## config.mk

```make
export PLATFORM = asap7
export DESIGN_NAME = gain_coeff_ctrl
export DESIGN_NICKNAME = d
export VERILOG_FILES = /design/src/rtl/gain_coeff_ctrl.sv
export SDC_FILE = /design/constraint.sdc
export NUM_CORES = 1
export LEC_CHECK = 0
export BUFFER_PORTS_ARGS = -buffer_cell BUFx4_ASAP7_75t_R
export CORE_ASPECT_RATIO = 0.8
export CORE_MARGIN = 1
export CORE_UTILIZATION = 55
export CORNER = BC
export CTS_CLUSTER_SIZE = 16
export DETAILED_ROUTE_END_ITERATION = 8
export GPL_TIMING_DRIVEN = 0
export PLACE_DENSITY_LB_ADDON = 0.2
export SETUP_SLACK_MARGIN = 50.0
export SLEW_MARGIN = 40
export SYNTH_ARGS = -nofsm -noshare
export SYNTH_HDL_FRONTEND = slang
export SYNTH_SLANG_ARGS = --single-unit
```

## constraint.sdc

```tcl
# times in ps, capacitances in fF
create_clock -name clk -period 500 [get_ports clk]
set_clock_uncertainty 20 [all_clocks]
set_input_delay 75 -clock clk [delete_from_list [all_inputs] [get_ports clk]]
set_output_delay 75 -clock clk [all_outputs]
set_load 2 [all_outputs]
```

## src/rtl/gain_coeff_ctrl.sv

```systemverilog
`default_nettype none
// ============================================================================
// Module   : gain_coeff_ctrl
// Purpose  : Automatic gain controller for the spectrum digital-gain stage.
//            Tracks the peak of a window of 2^WIN_LOG2 frames, finds its
//            leading one with a 32-cycle serial search, and derives a shift
//            coefficient that places the peak at output bit TARGET_MSB.
//            Attacks immediately, decays one step per window outside a
//            dead-band of HYST steps. New coefficients are applied only on
//            frame markers.
// Ports    : clk, rst_n            clock, async active-low reset
//            ms_in, max_in[31:0]   frame marker and previous frame peak
//            cfg_auto              1 = automatic, 0 = manual coefficient
//            cfg_manual_coeff[4:0] manual shift (clamped to 16)
//            scaled_coeff[15:0]    shift coefficient (0..16)
//            coeff_update          pulse when scaled_coeff changes
//            clip_det              pulse when window peak overflowed window
//            overrun               pulse when a window closes mid-search
// Revision : 1.0 - initial release
// ============================================================================
module gain_coeff_ctrl #(
    parameter int WIN_LOG2   = 2,
    parameter int TARGET_MSB = 14,
    parameter int HYST       = 1
) (
    input  logic        clk,
    input  logic        rst_n,
    input  logic        ms_in,
    input  logic [31:0] max_in,
    input  logic        cfg_auto,
    input  logic [4:0]  cfg_manual_coeff,
    output logic [15:0] scaled_coeff,
    output logic        coeff_update,
    output logic        clip_det,
    output logic        overrun
);

    // Frame counter needs at least one bit even for single-frame windows.
    localparam int FCW = (WIN_LOG2 == 0) ? 1 : WIN_LOG2;
    localparam logic [FCW-1:0] c_win_last = FCW'((1 << WIN_LOG2) - 1);
    localparam logic [5:0]     c_target   = 6'(TARGET_MSB);
    localparam logic [5:0]     c_hyst     = 6'(HYST);
    localparam logic [4:0]     c_coeff_max = 5'd16;

    typedef enum logic [1:0] {
        IDLE   = 2'd0,
        SEARCH = 2'd1,
        DECIDE = 2'd2,
        PEND   = 2'd3
    } state_t;

    state_t         r_state;
    state_t         w_state_nxt;

    logic [31:0]    r_peak;
    logic [FCW-1:0] r_frame_cnt;
    logic [31:0]    r_srch;
    logic [4:0]     r_bit_idx;
    logic           r_found;
    logic [4:0]     r_p;
    logic [4:0]     r_next;
    logic [4:0]     r_cur;
    logic           r_coeff_update;
    logic           r_clip;
    logic           r_overrun;

    logic [31:0]    w_combined;
    logic           w_win_close;
    logic [4:0]     w_man;
    logic [5:0]     w_p_ext;
    logic [5:0]     w_diff;
    logic [4:0]     w_want;
    logic [5:0]     w_decay_gap;
    logic [4:0]     w_next_coeff;
    logic           w_clip;

    assign w_combined  = (max_in > r_peak) ? max_in : r_peak;
    assign w_win_close = cfg_auto && ms_in && (r_frame_cnt == c_win_last);
    assign w_man       = (cfg_manual_coeff > c_coeff_max) ? c_coeff_max : cfg_manual_coeff;
    assign w_p_ext     = {1'b0, r_p};

    // Decision datapath: only meaningful while r_state == DECIDE.
    always_comb begin
        w_diff       = 6'd0;
        w_want       = 5'd0;
        w_decay_gap  = 6'd0;
        w_next_coeff = r_cur;
        w_clip       = 1'b0;

        if (r_found && (w_p_ext > c_target)) begin
            w_diff = w_p_ext - c_target;
            w_want = (w_diff > {1'b0, c_coeff_max}) ? c_coeff_max : w_diff[4:0];
        end

        if (w_want > r_cur) begin
            w_next_coeff = w_want;
        end else begin
            w_decay_gap = {1'b0, r_cur - w_want};
            if (w_decay_gap > c_hyst) begin
                w_next_coeff = r_cur - 5'd1;
            end
        end

        // Peak's leading one sits above the top of the current 16-bit window.
        w_clip = r_found && (w_p_ext > ({1'b0, r_cur} + 6'd15));
    end

    // State register.
    always_ff @(posedge clk or negedge rst_n) begin
        if (!rst_n) begin
            r_state <= IDLE;
        end else begin
            r_state <= w_state_nxt;
        end
    end

    // Next-state logic.
    always_comb begin
        w_state_nxt = r_state;
        case (r_state)
            IDLE: begin
                if (w_win_close) begin
                    w_state_nxt = SEARCH;
                end
            end
            SEARCH: begin
                if (r_bit_idx == 5'd0) begin
                    w_state_nxt = DECIDE;
                end
            end
            DECIDE: begin
                w_state_nxt = (w_next_coeff != r_cur) ? PEND : IDLE;
            end
            PEND: begin
                if (ms_in) begin
                    w_state_nxt = IDLE;
                end
            end
            default: w_state_nxt = IDLE;
        endcase
        if (!cfg_auto) begin
            w_state_nxt = IDLE;
        end
    end

    // Accumulator, search and coefficient datapath.
    always_ff @(posedge clk or negedge rst_n) begin
        if (!rst_n) begin
            r_peak         <= 32'd0;
            r_frame_cnt    <= '0;
            r_srch         <= 32'd0;
            r_bit_idx      <= 5'd31;
            r_found        <= 1'b0;
            r_p            <= 5'd0;
            r_next         <= 5'd0;
            r_cur          <= 5'd0;
            r_coeff_update <= 1'b0;
            r_clip         <= 1'b0;
            r_overrun      <= 1'b0;
        end else begin
            r_coeff_update <= 1'b0;
            r_clip         <= 1'b0;
            r_overrun      <= 1'b0;

            if (!cfg_auto) begin
                // Manual mode: discard window state and any pending value.
                r_peak      <= 32'd0;
                r_frame_cnt <= '0;
                r_next      <= r_cur;
                if (ms_in && (w_man != r_cur)) begin
                    r_cur          <= w_man;
                    r_coeff_update <= 1'b1;
                end
            end else begin
                // Accumulation runs every frame regardless of FSM state.
                if (ms_in) begin
                    if (w_win_close) begin
                        r_peak      <= 32'd0;
                        r_frame_cnt <= '0;
                        if (r_state == IDLE) begin
                            r_srch <= w_combined;
                        end else begin
                            r_overrun <= 1'b1;
                        end
                    end else begin
                        r_peak      <= w_combined;
                        r_frame_cnt <= r_frame_cnt + 1'b1;
                    end
                end

                case (r_state)
                    IDLE: begin
                        if (w_win_close) begin
                            r_bit_idx <= 5'd31;
                            r_found   <= 1'b0;
                            r_p       <= 5'd0;
                        end
                    end
                    SEARCH: begin
                        // Only the first (highest) set bit is recorded.
                        if (!r_found && r_srch[r_bit_idx]) begin
                            r_found <= 1'b1;
                            r_p     <= r_bit_idx;
                        end
                        r_bit_idx <= r_bit_idx - 5'd1;
                    end
                    DECIDE: begin
                        r_next <= w_next_coeff;
                        r_clip <= w_clip;
                    end
                    PEND: begin
                        if (ms_in) begin
                            r_cur          <= r_next;
                            r_coeff_update <= 1'b1;
                        end
                    end
                    default: ;
                endcase
            end
        end
    end

    assign scaled_coeff = {11'd0, r_cur};
    assign coeff_update = r_coeff_update;
    assign clip_det     = r_clip;
    assign overrun      = r_overrun;

endmodule
`default_nettype wire
```

# Word-level counts from Yosys, hierarchy flattened
# Index checks and enable logic that the tools add are counted.
dict set report classes {
  n_addsub 6
  magnitude_cmp 8
  eq_ne 14
  muxes 44
  reduce_logical 16
}
# operator count
set op_table {}
lappend op_table {{$mux W32} 4}
lappend op_table {{$mux W5} 14}
lappend op_table {{$gt A32 B32 Y1} 1}
lappend op_table {{$pmux W5 S2} 2}
lappend op_table {{$mux W2} 8}
lappend op_table {{$mux W1} 13}
lappend op_table {{$ne A5 B5 Y1} 2}
lappend op_table {{$sub A5 B1 Y5 const B} 2}
lappend op_table {{$ne A3 B3 Y1 const B} 3}
lappend op_table {{$reduce_and A3 Y1} 3}
lappend op_table {{$pmux W2 S4} 1}
lappend op_table {{$reduce_and A4 Y1} 2}
lappend op_table {{$add A5 B4 Y6 const B} 1}
lappend op_table {{$eq A2 B2 Y1 const B} 3}
lappend op_table {{$gt A5 B6 Y1} 1}
lappend op_table {{$gt A6 B5 Y1 const B} 1}
lappend op_table {{$logic_and A1 B1 Y1} 6}
lappend op_table {{$lt A5 B6 Y1 const B} 1}
lappend op_table {{$ne A2 B2 Y1 const B} 3}
lappend op_table {{$sub A5 B4 Y6 const B} 1}
lappend op_table {{$bmux W1 S5} 1}
lappend op_table {{$gt A5 B1 Y1 const B} 1}
lappend op_table {{$gt A5 B4 Y1 const B} 1}
lappend op_table {{$gt A5 B5 Y1} 1}
lappend op_table {{other kinds (10)} 12}
dict set report word_totals {
  ff_bits 92
  input_bits 41
  word_cells 100
}

# Depth between registers and ports, before layout
# Gate-level depths: netlist of the first run.
dict set report logic_depth {
  word_depth 12
  ltp_mapped 16
}

# Worst setup path after synthesis of the first run
# OpenSTA, ideal clock, no wires.
dict set report synth_timing {
  path_kind {register to register}
  from {register r_p[2]}
  to {register r_next[4]}
  setup_ps 5.9
  t_arrival_ps 375.3
  slack_ps 98.8
  path_stages_with_launch 17
  period_less_slack_ps 401.2
  cell_sequence {DFFASRHQNx1 > BUFx2 > NOR3x1 > XNOR2x2 > NAND3x1 > FAx1 > MAJx2 > MAJx2 > FAx1 > INVx1 > NAND2x1 > OR5x1 > AOI211x1 > AOI21x1 > AND4x1 > OR4x1 > OA211x2}
}
dict set report synth_between {
  elab_chain_cells 10
}
# item line_no
set synth_rtl {}
lappend synth_rtl {{start: declaration} 60} ;# logic [4:0] r_p;
lappend synth_rtl {{start signal: assignment} 203} ;# r_p <= r_bit_idx;
lappend synth_rtl {{$sub A5 B4 Y6} 91} ;# w_diff = w_p_ext - c_target;
lappend synth_rtl {{$gt A6 B5 Y1} 92} ;# w_want = (w_diff > {1'b0, c_coeff_max}) ? c_coeff_max : w_diff[4:0];
lappend synth_rtl {{$mux W5} 92}
lappend synth_rtl {{$mux W5 (*)} 90} ;# if (r_found && (w_p_ext > c_target)) begin
lappend synth_rtl {{$sub A5 B5 Y5} 98} ;# w_decay_gap = {1'b0, r_cur - w_want};
lappend synth_rtl {{$gt A5 B1 Y1} 99} ;# if (w_decay_gap > c_hyst) begin
lappend synth_rtl {{$mux W5} 99}
lappend synth_rtl {{$mux W5 (*)} 95} ;# if (w_want > r_cur) begin
lappend synth_rtl {{$mux W5 (*)} 191} ;# case (r_state)
lappend synth_rtl {{$mux W5 (*)} 165} ;# if (!cfg_auto) begin
lappend synth_rtl {{end signal: assignment} 169} ;# r_next <= r_cur;
lappend synth_rtl {{end signal: assignment} 208} ;# r_next <= w_next_coeff;
lappend synth_rtl {{end: declaration} 61} ;# logic [4:0] r_next;
# Every way passes the cells marked *; elsewhere a longest branch is shown, timed or not. The select of a mux whose other input is x is not followed.
# A chain may end at the register's enable or synchronous reset.

# Worst setup path in the final report of the first run
dict set report layout_timing {
  from {register r_p[1]}
  to {register r_next[4]}
}
# The elaborated chain is that of the path after synthesis.

==> results of run 1 <==
[cell families after synthesis]
group,synth area share
AND/OR/NAND/NOR,0.1918
other,0.0009095
buffers and inverters,0.08292
AO/OA/AOI/OAI,0.3007
XOR/XNOR,0.04184
adder cells (fa/ha/maj),0.01925
flip-flops,0.3626
[worst max-delay path, cell delays in order, from the launching register on]
cell	delay, ps
DFFASRHQNx1	41
BUFx3	21
NOR3x1	18
XNOR2x2	31
NAND3x1	20
FAx1	27
MAJx2	29
MAJx2	21
FAx1	31
INVx1	12
NAND2x1	9
OR5x1	29
AOI211x1	14
AOI21x1	27
AND4x1	22
OR4x1	27
OA211x2	27
[through the flow]
step,setup WS (ps),hold slack [ps],util
2_1_floorplan,98.78,18.08,-
3_3_place_gp,78.35,19.72,0.6305
3_5_place_dp,69.87,20.33,0.6305
4_1_cts,67.24,20.46,0.6399
5_1_grt,53.80,4.307,0.6437
6_report,64.07,6.989,0.6437
[worst max-delay path by stage]
stage	slack, ps	endpoint	startpoint
after detailed placement	70	r_next[4]	r_p[2]
after floorplan	99	r_next[4]	r_p[2]
after global placement	78	r_next[4]	r_p[2]
after CTS	67	r_next[4]	r_p[1]
final	64	r_next[4]	r_p[1]
after global routing	54	r_next[4]	r_p[1]
[cell usage in the layout (no fill, tap or decap), drive strengths merged, types with 4 or more instances in the layout]
cell	synthesis	layout
INV	80	81
AO21	45	45
AND3	15	15
AO221	6	6
OA211	33	33
TIELO	1	11
BUF	57	120
NOR2	39	39
MAJ	11	11
AO32	33	33
OA31	31	31
AND4	13	13
OR3	17	17
OA21	19	19
AND2	45	45
DFFASRHQN	92	92
NAND2	48	48
AOI211	4	4
AOI21	13	13
XOR2	20	20
OR2	10	10
XNOR2	5	5
TIEHI	1	92
OAI21	8	8
OA22	8	8
AO22	8	8
[Yosys cell counts, types with 2 or more instances]
| cell | n | area [sq um] |
|---|---|---|
| XNOR2x2 | 5 | 0.8019 |
| OA21x2 | 19 | 1.939 |
| OR3x1 | 17 | 1.487 |
| OA22x2 | 8 | 1.166 |
| BUFx6f | 4 | 0.5832 |
| AND3x1 | 15 | 1.312 |
| BUFx2 | 51 | 3.718 |
| AO32x2 | 30 | 3.937 |
| OR4x1 | 2 | 0.2041 |
| OR2x2 | 10 | 0.8748 |
| MAJx2 | 11 | 1.443 |
| AOI22x1 | 3 | 0.4374 |
| AO22x1 | 8 | 1.050 |
| AO21x1 | 45 | 3.937 |
| OA211x2 | 33 | 3.849 |
| AO32x1 | 3 | 0.3499 |
| NOR2x1 | 39 | 3.412 |
| NOR3x1 | 2 | 0.3208 |
| DFFASRHQNx1 | 92 | 34.88 |
| OA31x2 | 31 | 6.780 |
| INVx1 | 80 | 3.499 |
| AO31x2 | 2 | 0.4666 |
| NAND3x1 | 3 | 0.4811 |
| OAI21x1 | 8 | 0.9331 |
| BUFx3 | 2 | 0.1750 |
| AND4x1 | 12 | 1.225 |
| AOI21x1 | 13 | 1.516 |
| NAND2x1 | 48 | 4.199 |
| AND5x2 | 2 | 0.5832 |
| XOR2x2 | 19 | 3.047 |
| AND2x2 | 44 | 3.849 |
| AOI211x1 | 4 | 0.6998 |
| AO221x1 | 6 | 0.8748 |
| FAx1 | 2 | 0.4082 |
[registers in the layout (all words and copies together) (netlist names), 2 cells and up]
signal and count:
r_state 2, r_bit_idx 5, r_cur 5, r_srch 32, r_p 5, r_next 5, r_peak 32, r_frame_cnt 2
[final cells by class]
class,count,area share
clock buffers,14,0.01403
repair buffers,49,0.04936
well taps,86,0.02276
multi-input cells,454,0.4833
inverters,80,0.03176
plain buffers,57,0.04063
flip-flops and latches,92,0.3166
tie cells,103,0.04089
clock inverters,1,0.0006617
[routing by layer]
metal / routed length [um] / vias up / share of wire
M5: 45 / 0 / 0.023
M2: 755 / 3846 / 0.38
M6: 0 / 0 / 0
M1: - / 2616 / -
M4: 221 / 41 / 0.11
M7: 0 / - / 0
M3: 970 / 485 / 0.49
[where the power goes]
| part | internal (mW) | switching [mW] |
|---|---|---|
| Clock | 0.0741 | 0.0895 |
| Sequential | 0.326 | 0.0515 |
| Combinational | 0.262 | 0.229 |
==> summary.md, run 1 <==
| Metric | Value |
|---|---|
| WL final | `1.993 mm` |
| Max FO, Critical Path | `10` |
| Multi-input combinational cell area | `53.25 sq um` |
| Detailed router's first-iteration violation count | `115` |
| Worst IR Drop VDD | `3.548 mV` |
| Rows | `43` |
| Clock Sinks | `92` |
| Post-route DRC violation count | `0` |
| Antenna viol nets, final | `0` |
| Final hold vios | `0` |
| Yosys warnings | `1` |
| CTS Hold Buffers Added | `0` |
| GRT Util Overall | `0.1058` |
| Reg-to-reg endpoint | `r_next[4]` |
| Final Max Tran Viols | `0` |
| Routability Congestion | `0.5905` |
| CTS Buf Count | `9` |
| Final std cells w/o fill | `936` |
| P_leak | `56.67 nW` |
| Status | `completed` |
| Layout area overhead | `14.54%` |
| Starting Density | `0.5620` |
| Post-CTS setup repair buffer count | `0` |
| Synth Flop Type | `DFFASRHQNx1` |
| Clock Latency Late Sink | `49 ps` |
| Setup TNS | `0 ps` |
| Share of post-route cells with drive strength above 1 | `0.4000` |
| Final setup vio count | `0` |
| Slew margin rel. | `0.6866` |
| First-pass GRT wire length | `3.220 mm` |
| M4 usage | `0.02953` |
| Global routing's busiest layer | `M2` |
| Clock root buffer | `BUFx4` |
| Fin area | `110.2 sq um` |
| Placed insts | `919` |
| Number of global-route vias before repair | `6556` |
| CTS Buffer Depth | `2` |
| Pwr dens | `9380 mW/mm^2` |
| Placement Cell Area | `107.9 sq um` |
| GR Layer Usage M2 | `0.2580` |
| Ys async rst share | `1.000` |
| CP required | `525 ps` |
| FF-to-FF path depth | `16` |
| Largest net degree at the start of global routing | `93` |
| CP Class | `register to register` |
| Filler cells | `867` |
| Post-CTS sizing | `0` |
| Synth Instances | `685` |
| Clock slew at reported path FFs | `19 ps` |
| Final Critical Period | `435.9 ps` |
| Core ar. | `171.2 sq um` |
| Fin crit share | `0.8719` |
| CTS tree | `done` |
| Sequential area share after synthesis | `0.3626` |
| Antenna Cells | `0` |
| H-Tree Depth | `3` |
| Worst reg-to-reg setup slack | `64 ps` |
| Worst Max-Slew Pin Slew | `100.3 ps` |
| Hpwl dp | `1.496 mm` |
| Reg2reg start | `r_p[1]` |
| Vias per cell | `7.466` |
| Unique cell type count in the Yosys netlist | `46` |
| FF+latch area | `34.88 sq um` |
| GR Overflow Total | `0` |
| IO Port Bufs | `47` |
| WL per Instance | `2.129 um` |
| Critical Path AT | `461 ps` |
| Die Height | `13.83 um` |
| Synth Register Bits | `92` |
| # IOs | `60` |
| Max Cap Violations | `0` |
| Tot Pwr | `1.033 mW` |
| Nets | `889` |
| Mapped cell area | `96.18 sq um` |
| DR vias | `6988` |
| Die width | `16.79 um` |
| Die ar. | `232.1 sq um` |
| Hold Path Class | `input port to async pin` |
| Mean Syn Cell Area | `0.1404 sq um` |
| CP startpoint kind | `register` |
| First-pass DRT Iterations | `4` |
| M3 Track Usage GR | `0.2062` |
| Fmax | `2.294 GHz` |
| RSZ-0062 raised after global routing | `false` |
| CP endpoint kind | `register` |
No activity file was read; power rests on OpenSTA's default activity.
==> run 2: changes to the inputs <==
--- a/config.mk
+++ b/config.mk
@@ -13,6 +13,7 @@
 export CTS_CLUSTER_SIZE = 16
 export DETAILED_ROUTE_END_ITERATION = 8
 export GPL_TIMING_DRIVEN = 0
+export MAX_ROUTING_LAYER = M5
 export PLACE_DENSITY_LB_ADDON = 0.2
 export SETUP_SLACK_MARGIN = 50.0
 export SLEW_MARGIN = 40
==> summary.md, run 2 (same netlist as run 1, synthesis figures left out) <==
| Metric | Value |
|---|---|
| M4 wire len | `197 um` |
| Hpwl dp | `1.496 mm` |
| Max Cap Violations | `0` |
| CP endpoint kind | `register` |
| Critical Path AT | `460 ps` |
| Worst Max-Slew Pin Slew | `98.56 ps` |
| P_leak | `56.67 nW` |
| Pre-CTS WS | `69.77 ps` |
| Reg-to-reg endpoint | `r_next[4]` |
| CP startpoint kind | `register` |
| CTS Buf Count | `9` |
| Crit. Startpoint | `r_p[1]` |
| Clock Latency Late Sink | `50 ps` |
| Routability Congestion | `0.6368` |
| Sequential Power Share | `0.366` |
| Post-route DRC violation count | `0` |
| Placement Cell Area | `107.9 sq um` |
| Worst reg-to-reg setup slack | `64 ps` |
| FF-to-FF path depth | `16` |
| First-pass DRT Iterations | `4` |
| Die ar. | `232.1 sq um` |
| Max FO, Critical Path | `10` |
| Critical-path cell list | `BUFx3 > NOR3x1 > XNOR2x2 > NAND3x1 > FAx1 > MAJx2 > MAJx2 > FAx1 > INVx1 > NAND2x1 > OR5x1 > AOI211x1 > AOI21x1 > AND4x1 > OR4x1 > OA211x2` |
| Clock power frac | `0.158` |
| CP Class | `register to register` |
| Switching Share | `0.3584` |
| Share of post-route cells with drive strength above 1 | `0.4000` |
| Nets | `889` |
| CTS tree | `done` |
| Number of global-route vias before repair | `6525` |
| Antenna viol nets, final | `0` |
| Family with the most delay on the worst path | `simple AND/OR/NAND/NOR gates` |
| Part of the power in combinational logic | `0.476` |
| Internal power | `662.9 uW` |
| Core ar. | `171.2 sq um` |
| Final Critical Period | `435.8 ps` |
| Layout area overhead | `14.54%` |
| Largest net degree at the start of global routing | `93` |
| WL per Instance | `2.134 um` |
| Clock Sinks | `92` |
| Status | `completed` |
| Biggest registers after layout | `r_peak (32), r_srch (32)` |
| Reg2reg start | `r_p[1]` |
| Fmax | `2.294 GHz` |
| Final setup vio count | `0` |
| Commonest cells after routing, fill and taps aside | `DFFASRHQNx1 (92), TIEHIx1 (92), INVx1 (80)` |
| Starting Density | `0.5620` |
| RSZ-0062 raised after global routing | `false` |
| Final setup margin | `64.16 ps` |
| First-pass GRT wire length | `3.231 mm` |
| DR vias | `7001` |
| Worst IR Drop VDD | `3.544 mV` |
| Die Height | `13.83 um` |
| Antenna Cells | `0` |
| Post-CTS sizing | `0` |
| Die width | `16.79 um` |
| Vias per cell | `7.480` |
| Clock root buffer | `BUFx4` |
| CTS Buffer Depth | `2` |
| Clock slew at reported path FFs | `19 ps` |
| Pwr dens | `9380 mW/mm^2` |
| CTS Hold Buffers Added | `0` |
| Final hold vios | `0` |
| # IOs | `60` |
| Worst path slowest cell | `DFFASRHQNx1` |
| M3 WL post-DR | `972 um` |
| Post-CTS setup repair buffer count | `0` |
| WL final | `1.997 mm` |
| CP required | `525 ps` |
| M2 WL | `784 um` |
| H-Tree Depth | `3` |
| GRT Util Overall | `0.1381` |
| Hold Path Class | `input port to async pin` |
| Rows | `43` |
| Fin crit share | `0.8717` |
| CP max stage delay | `41 ps` |
| GR Overflow Total | `0` |
| Fin area | `110.2 sq um` |
| Detailed router's first-iteration violation count | `146` |
| Worst path buffer plus inverter count | `2` |
| Slew margin rel. | `0.6920` |
| Final Max Tran Viols | `0` |
| Setup TNS | `0 ps` |
| P_sw | `370.4 uW` |
| IO Port Bufs | `47` |
==> run 2: cell counts in the layout (fill, tap and decap cells not counted) <==
Identical to the previous run, type by type.
==> run 2: layout make-up <==
| cell class | instances | area [sq um] |
|---|---|---|
| buffer | 57 | 4.476 |
| multi-input combinational | 454 | 53.25 |
| sequential | 92 | 34.88 |
| fill | 868 | 60.99 |
| timing repair buffer | 49 | 5.438 |
| tap | 86 | 2.508 |
| tie | 103 | 4.505 |
| clock inverter | 1 | 0.07290 |
| inverter | 80 | 3.499 |
| clock buffer | 14 | 1.545 |
==> run 2: power groups by stage <==
stage | clock [mW] | combinational, mW | sequential, mW
3_5_place_dp | 0 | 0.486 | 0.385
6_report | 0.163 | 0.492 | 0.378
4_1_cts | 0.166 | 0.487 | 0.378
5_1_grt | 0.173 | 0.511 | 0.382
2_1_floorplan | 0 | 0.420 | 0.378
3_3_place_gp | 0 | 0.478 | 0.384
==> run 2: worst max path at each step <==
| stage | end | cells past startpoint |
|---|---|---|
| detailed placement | r_next[4] | 16 |
| global route | r_next[4] | 16 |
| finish | r_next[4] | 16 |
| floorplan | r_next[4] | 16 |
| CTS | r_next[4] | 16 |
| global placement | r_next[4] | 16 |
==> run 2: per-layer routing <==
| layer | vias up | global-route usage | part of all wire |
|---|---|---|---|
| M3 | 471 | 0.2075 | 0.49 |
| M5 | 0 | 0.02330 | 0.021 |
| M4 | 44 | 0.02632 | 0.099 |
| M7 | - | - | 0 |
| M1 | 2616 | - | - |
| M2 | 3870 | 0.2620 | 0.39 |
| M6 | 0 | - | 0 |
==> run 2: worst register-to-register path: stages, from the launching register on <==
cell         delay (ps)
DFFASRHQNx1          41
BUFx3                21
NOR3x1               19
XNOR2x2              31
NAND3x1              21
FAx1                 27
MAJx2                29
MAJx2                21
FAx1                 31
INVx1                13
NAND2x1               9
OR5x1                30
AOI211x1             14
AOI21x1              26
AND4x1               25
OR4x1                27
OA211x2              27
==> run 2: stage by stage <==
| step | cells | hold slack (ps) | power, mW | utilization |
|---|---|---|---|---|
| after floorplan | 786 | 18.08 | 0.7975 | - |
| after global placement | 919 | 19.73 | 0.8620 | 0.6305 |
| after detailed placement | 919 | 20.34 | 0.8705 | 0.6305 |
| after CTS | 934 | 20.47 | 1.031 | 0.6399 |
| after global routing | 936 | 4.297 | 1.066 | 0.6437 |
| final | 936 | 7.431 | 1.033 | 0.6437 |
==> run 3: changes to the inputs <==
--- a/config.mk
+++ b/config.mk
@@ -6,7 +6,7 @@
 export NUM_CORES = 1
 export LEC_CHECK = 0
 export BUFFER_PORTS_ARGS = -buffer_cell BUFx4_ASAP7_75t_R
-export CORE_ASPECT_RATIO = 0.8
+export CORE_ASPECT_RATIO = 1.1
 export CORE_MARGIN = 1
 export CORE_UTILIZATION = 55
 export CORNER = BC
@@ -14,8 +14,7 @@
 export DETAILED_ROUTE_END_ITERATION = 8
 export GPL_TIMING_DRIVEN = 0
 export MAX_ROUTING_LAYER = M5
-export PLACE_DENSITY_LB_ADDON = 0.2
-export SETUP_SLACK_MARGIN = 50.0
+export PLACE_DENSITY = 0.76
 export SLEW_MARGIN = 40
 export SYNTH_ARGS = -nofsm -noshare
 export SYNTH_HDL_FRONTEND = slang
==> summary.md, run 3 (same netlist as run 1, synthesis figures left out) <==
| Metric | Value |
|---|---|
| CTS Buf Count | `9` |
| Share of post-route cells with drive strength above 1 | `0.3993` |
| Die width | `14.61 um` |
| P_sw | `365.9 uW` |
| Family with the most delay on the worst path | `simple AND/OR/NAND/NOR gates` |
| Filler cells | `947` |
| Starting Density | `0.5552` |
| WL per Instance | `2.021 um` |
| CTS Hold Buffers Added | `0` |
| Switching Share | `0.3609` |
| Core ar. | `173.3 sq um` |
| Post-route core utilization | `0.6372` |
| WL final | `1.922 mm` |
| Routability Congestion | `0.6008` |
| Number of global-route vias before repair | `6578` |
| Biggest registers after layout | `r_peak (32), r_srch (32)` |
| Slew margin rel. | `0.6816` |
| Final hold vios | `0` |
| CP startpoint kind | `register` |
| P_leak | `56.45 nW` |
| Worst IR Drop VDD | `2.402 mV` |
| Worst Max-Slew Pin Slew | `101.9 ps` |
| Internal power | `647.9 uW` |
| CP max stage delay | `59 ps` |
| Rows | `51` |
| Nets | `889` |
| # IOs | `60` |
| Layout area overhead | `14.78%` |
| Part of the power in combinational logic | `0.480` |
| Final Max Tran Viols | `0` |
| Worst path slowest cell | `DFFASRHQNx1` |
| Largest net degree at the start of global routing | `93` |
| Status | `completed` |
| CP Class | `register to register` |
| Critical-path cell list | `NOR3x1 > XNOR2x2 > NAND3x1 > FAx1 > MAJx2 > MAJx2 > FAx1 > INVx1 > NAND2x1 > OR5x1 > AOI211x1 > AOI21x1 > AND4x1 > OR4x1 > OA211x2` |
| First-pass DRT Iterations | `3` |
| Global routing's busiest layer | `M3` |
| Critical Path AT | `457 ps` |
| RSZ-0062 raised after global routing | `false` |
| Tot Pwr | `1.014 mW` |
| Post-route DRC violation count | `0` |
| Die Height | `15.87 um` |
| CTS Buffer Depth | `2` |
| Fmax | `2.317 GHz` |
| DR vias | `6897` |
| Clock slew at reported path FFs | `20 ps` |
| Antenna viol nets, final | `0` |
| Die ar. | `231.8 sq um` |
| Clock power frac | `0.148` |
| CP required | `525 ps` |
| Fin crit share | `0.8633` |
| GR Overflow Total | `0` |
| First-pass GRT wire length | `3.103 mm` |
| Antenna Cells | `0` |
| IO Port Bufs | `47` |
| Final Critical Period | `431.7 ps` |
| M4 usage | `0.01547` |
| Post-CTS sizing | `0` |
| Commonest cells after routing, fill and taps aside | `DFFASRHQNx1 (92), TIEHIx1 (92), INVx1 (80)` |
| CTS tree | `done` |
| Worst path buffer plus inverter count | `1` |
| M3 Track Usage GR | `0.2253` |
| Final setup vio count | `0` |
| Detailed router's first-iteration violation count | `139` |
| Clock root buffer | `BUFx4` |
| GRT Util Overall | `0.1340` |
| Post-CTS setup repair buffer count | `0` |
| CP endpoint kind | `register` |
| H-Tree Depth | `3` |
| Hold Path Class | `input port to async pin` |
| Clock Sinks | `92` |
| Max Cap Violations | `0` |
| Hpwl dp | `1.478 mm` |
| Clock Latency Late Sink | `49 ps` |
| Sequential Power Share | `0.372` |
| Vias per cell | `7.252` |
| GR Layer Usage M2 | `0.2197` |
| Pwr dens | `9184 mW/mm^2` |
| Setup TNS | `0 ps` |
| Max FO, Critical Path | `10` |
run 3: cell count changes in the layout (fill, tap and decap cells not counted), sizes merged:
| cell | delta |
|---|---|
| INV | +1 |
| BUF | -2 |
run 3: final cells by class:
class                           instances  area (sq um)  share of cell area
Buffer                                 57         4.476             0.04054
Clock buffer                           12         1.239             0.01123
Clock inverter                          2        0.1458            0.001321
Inverter                               80         3.499             0.03170
Multi-Input combinational cell        454         53.25              0.4823
Sequential cell                        92         34.88              0.3159
Tap cell                              102         2.974             0.02694
Tie cell                              103         4.505             0.04081
Timing Repair Buffer                   49         5.438             0.04926
run 3: through the flow:
stage          worst slack [ps]  hold WS [ps]  cells  area (sq um)
2_1_floorplan             98.78         18.08    786         100.6
3_3_place_gp              80.55         19.49    935         108.4
3_5_place_dp              73.89         19.71    935         108.4
4_1_cts                   69.79         19.79    949         109.8
5_1_grt                   54.48         4.040    951         110.4
6_report                  68.34         6.147    951         110.4
run 3: metal layers:
| layer | up-vias | part of all wire | wire length [um] |
|---|---|---|---|
| M5 | 0 | 0.048 | 93 |
| M1 | 2615 | - | - |
| M7 | - | 0 | 0 |
| M6 | 0 | 0 | 0 |
| M2 | 3807 | 0.35 | 674 |
| M3 | 399 | 0.53 | 1019 |
| M4 | 76 | 0.070 | 134 |
run 3: final timing paths:
kind	from	endpoint	slack [ps]	cells past startpoint
min reg2reg	r_srch[31]	r_srch[31]	19	1
min	rst_n	r_peak[28]	6	1
max in group asynchronous	rst_n	r_bit_idx[2]	385	2
max	r_p[3]	r_next[4]	68	15
max reg2reg	r_p[3]	r_next[4]	68	15
min in group clk	r_srch[31]	r_srch[31]	19	1
run 3: power by group through the flow:
stage | Clock (mW) | Sequential [mW] | Combinational [mW]
4_1_cts | 0.151 | 0.378 | 0.483
3_3_place_gp | 0 | 0.384 | 0.477
5_1_grt | 0.158 | 0.381 | 0.506
3_5_place_dp | 0 | 0.385 | 0.482
6_report | 0.150 | 0.377 | 0.487
2_1_floorplan | 0 | 0.378 | 0.420
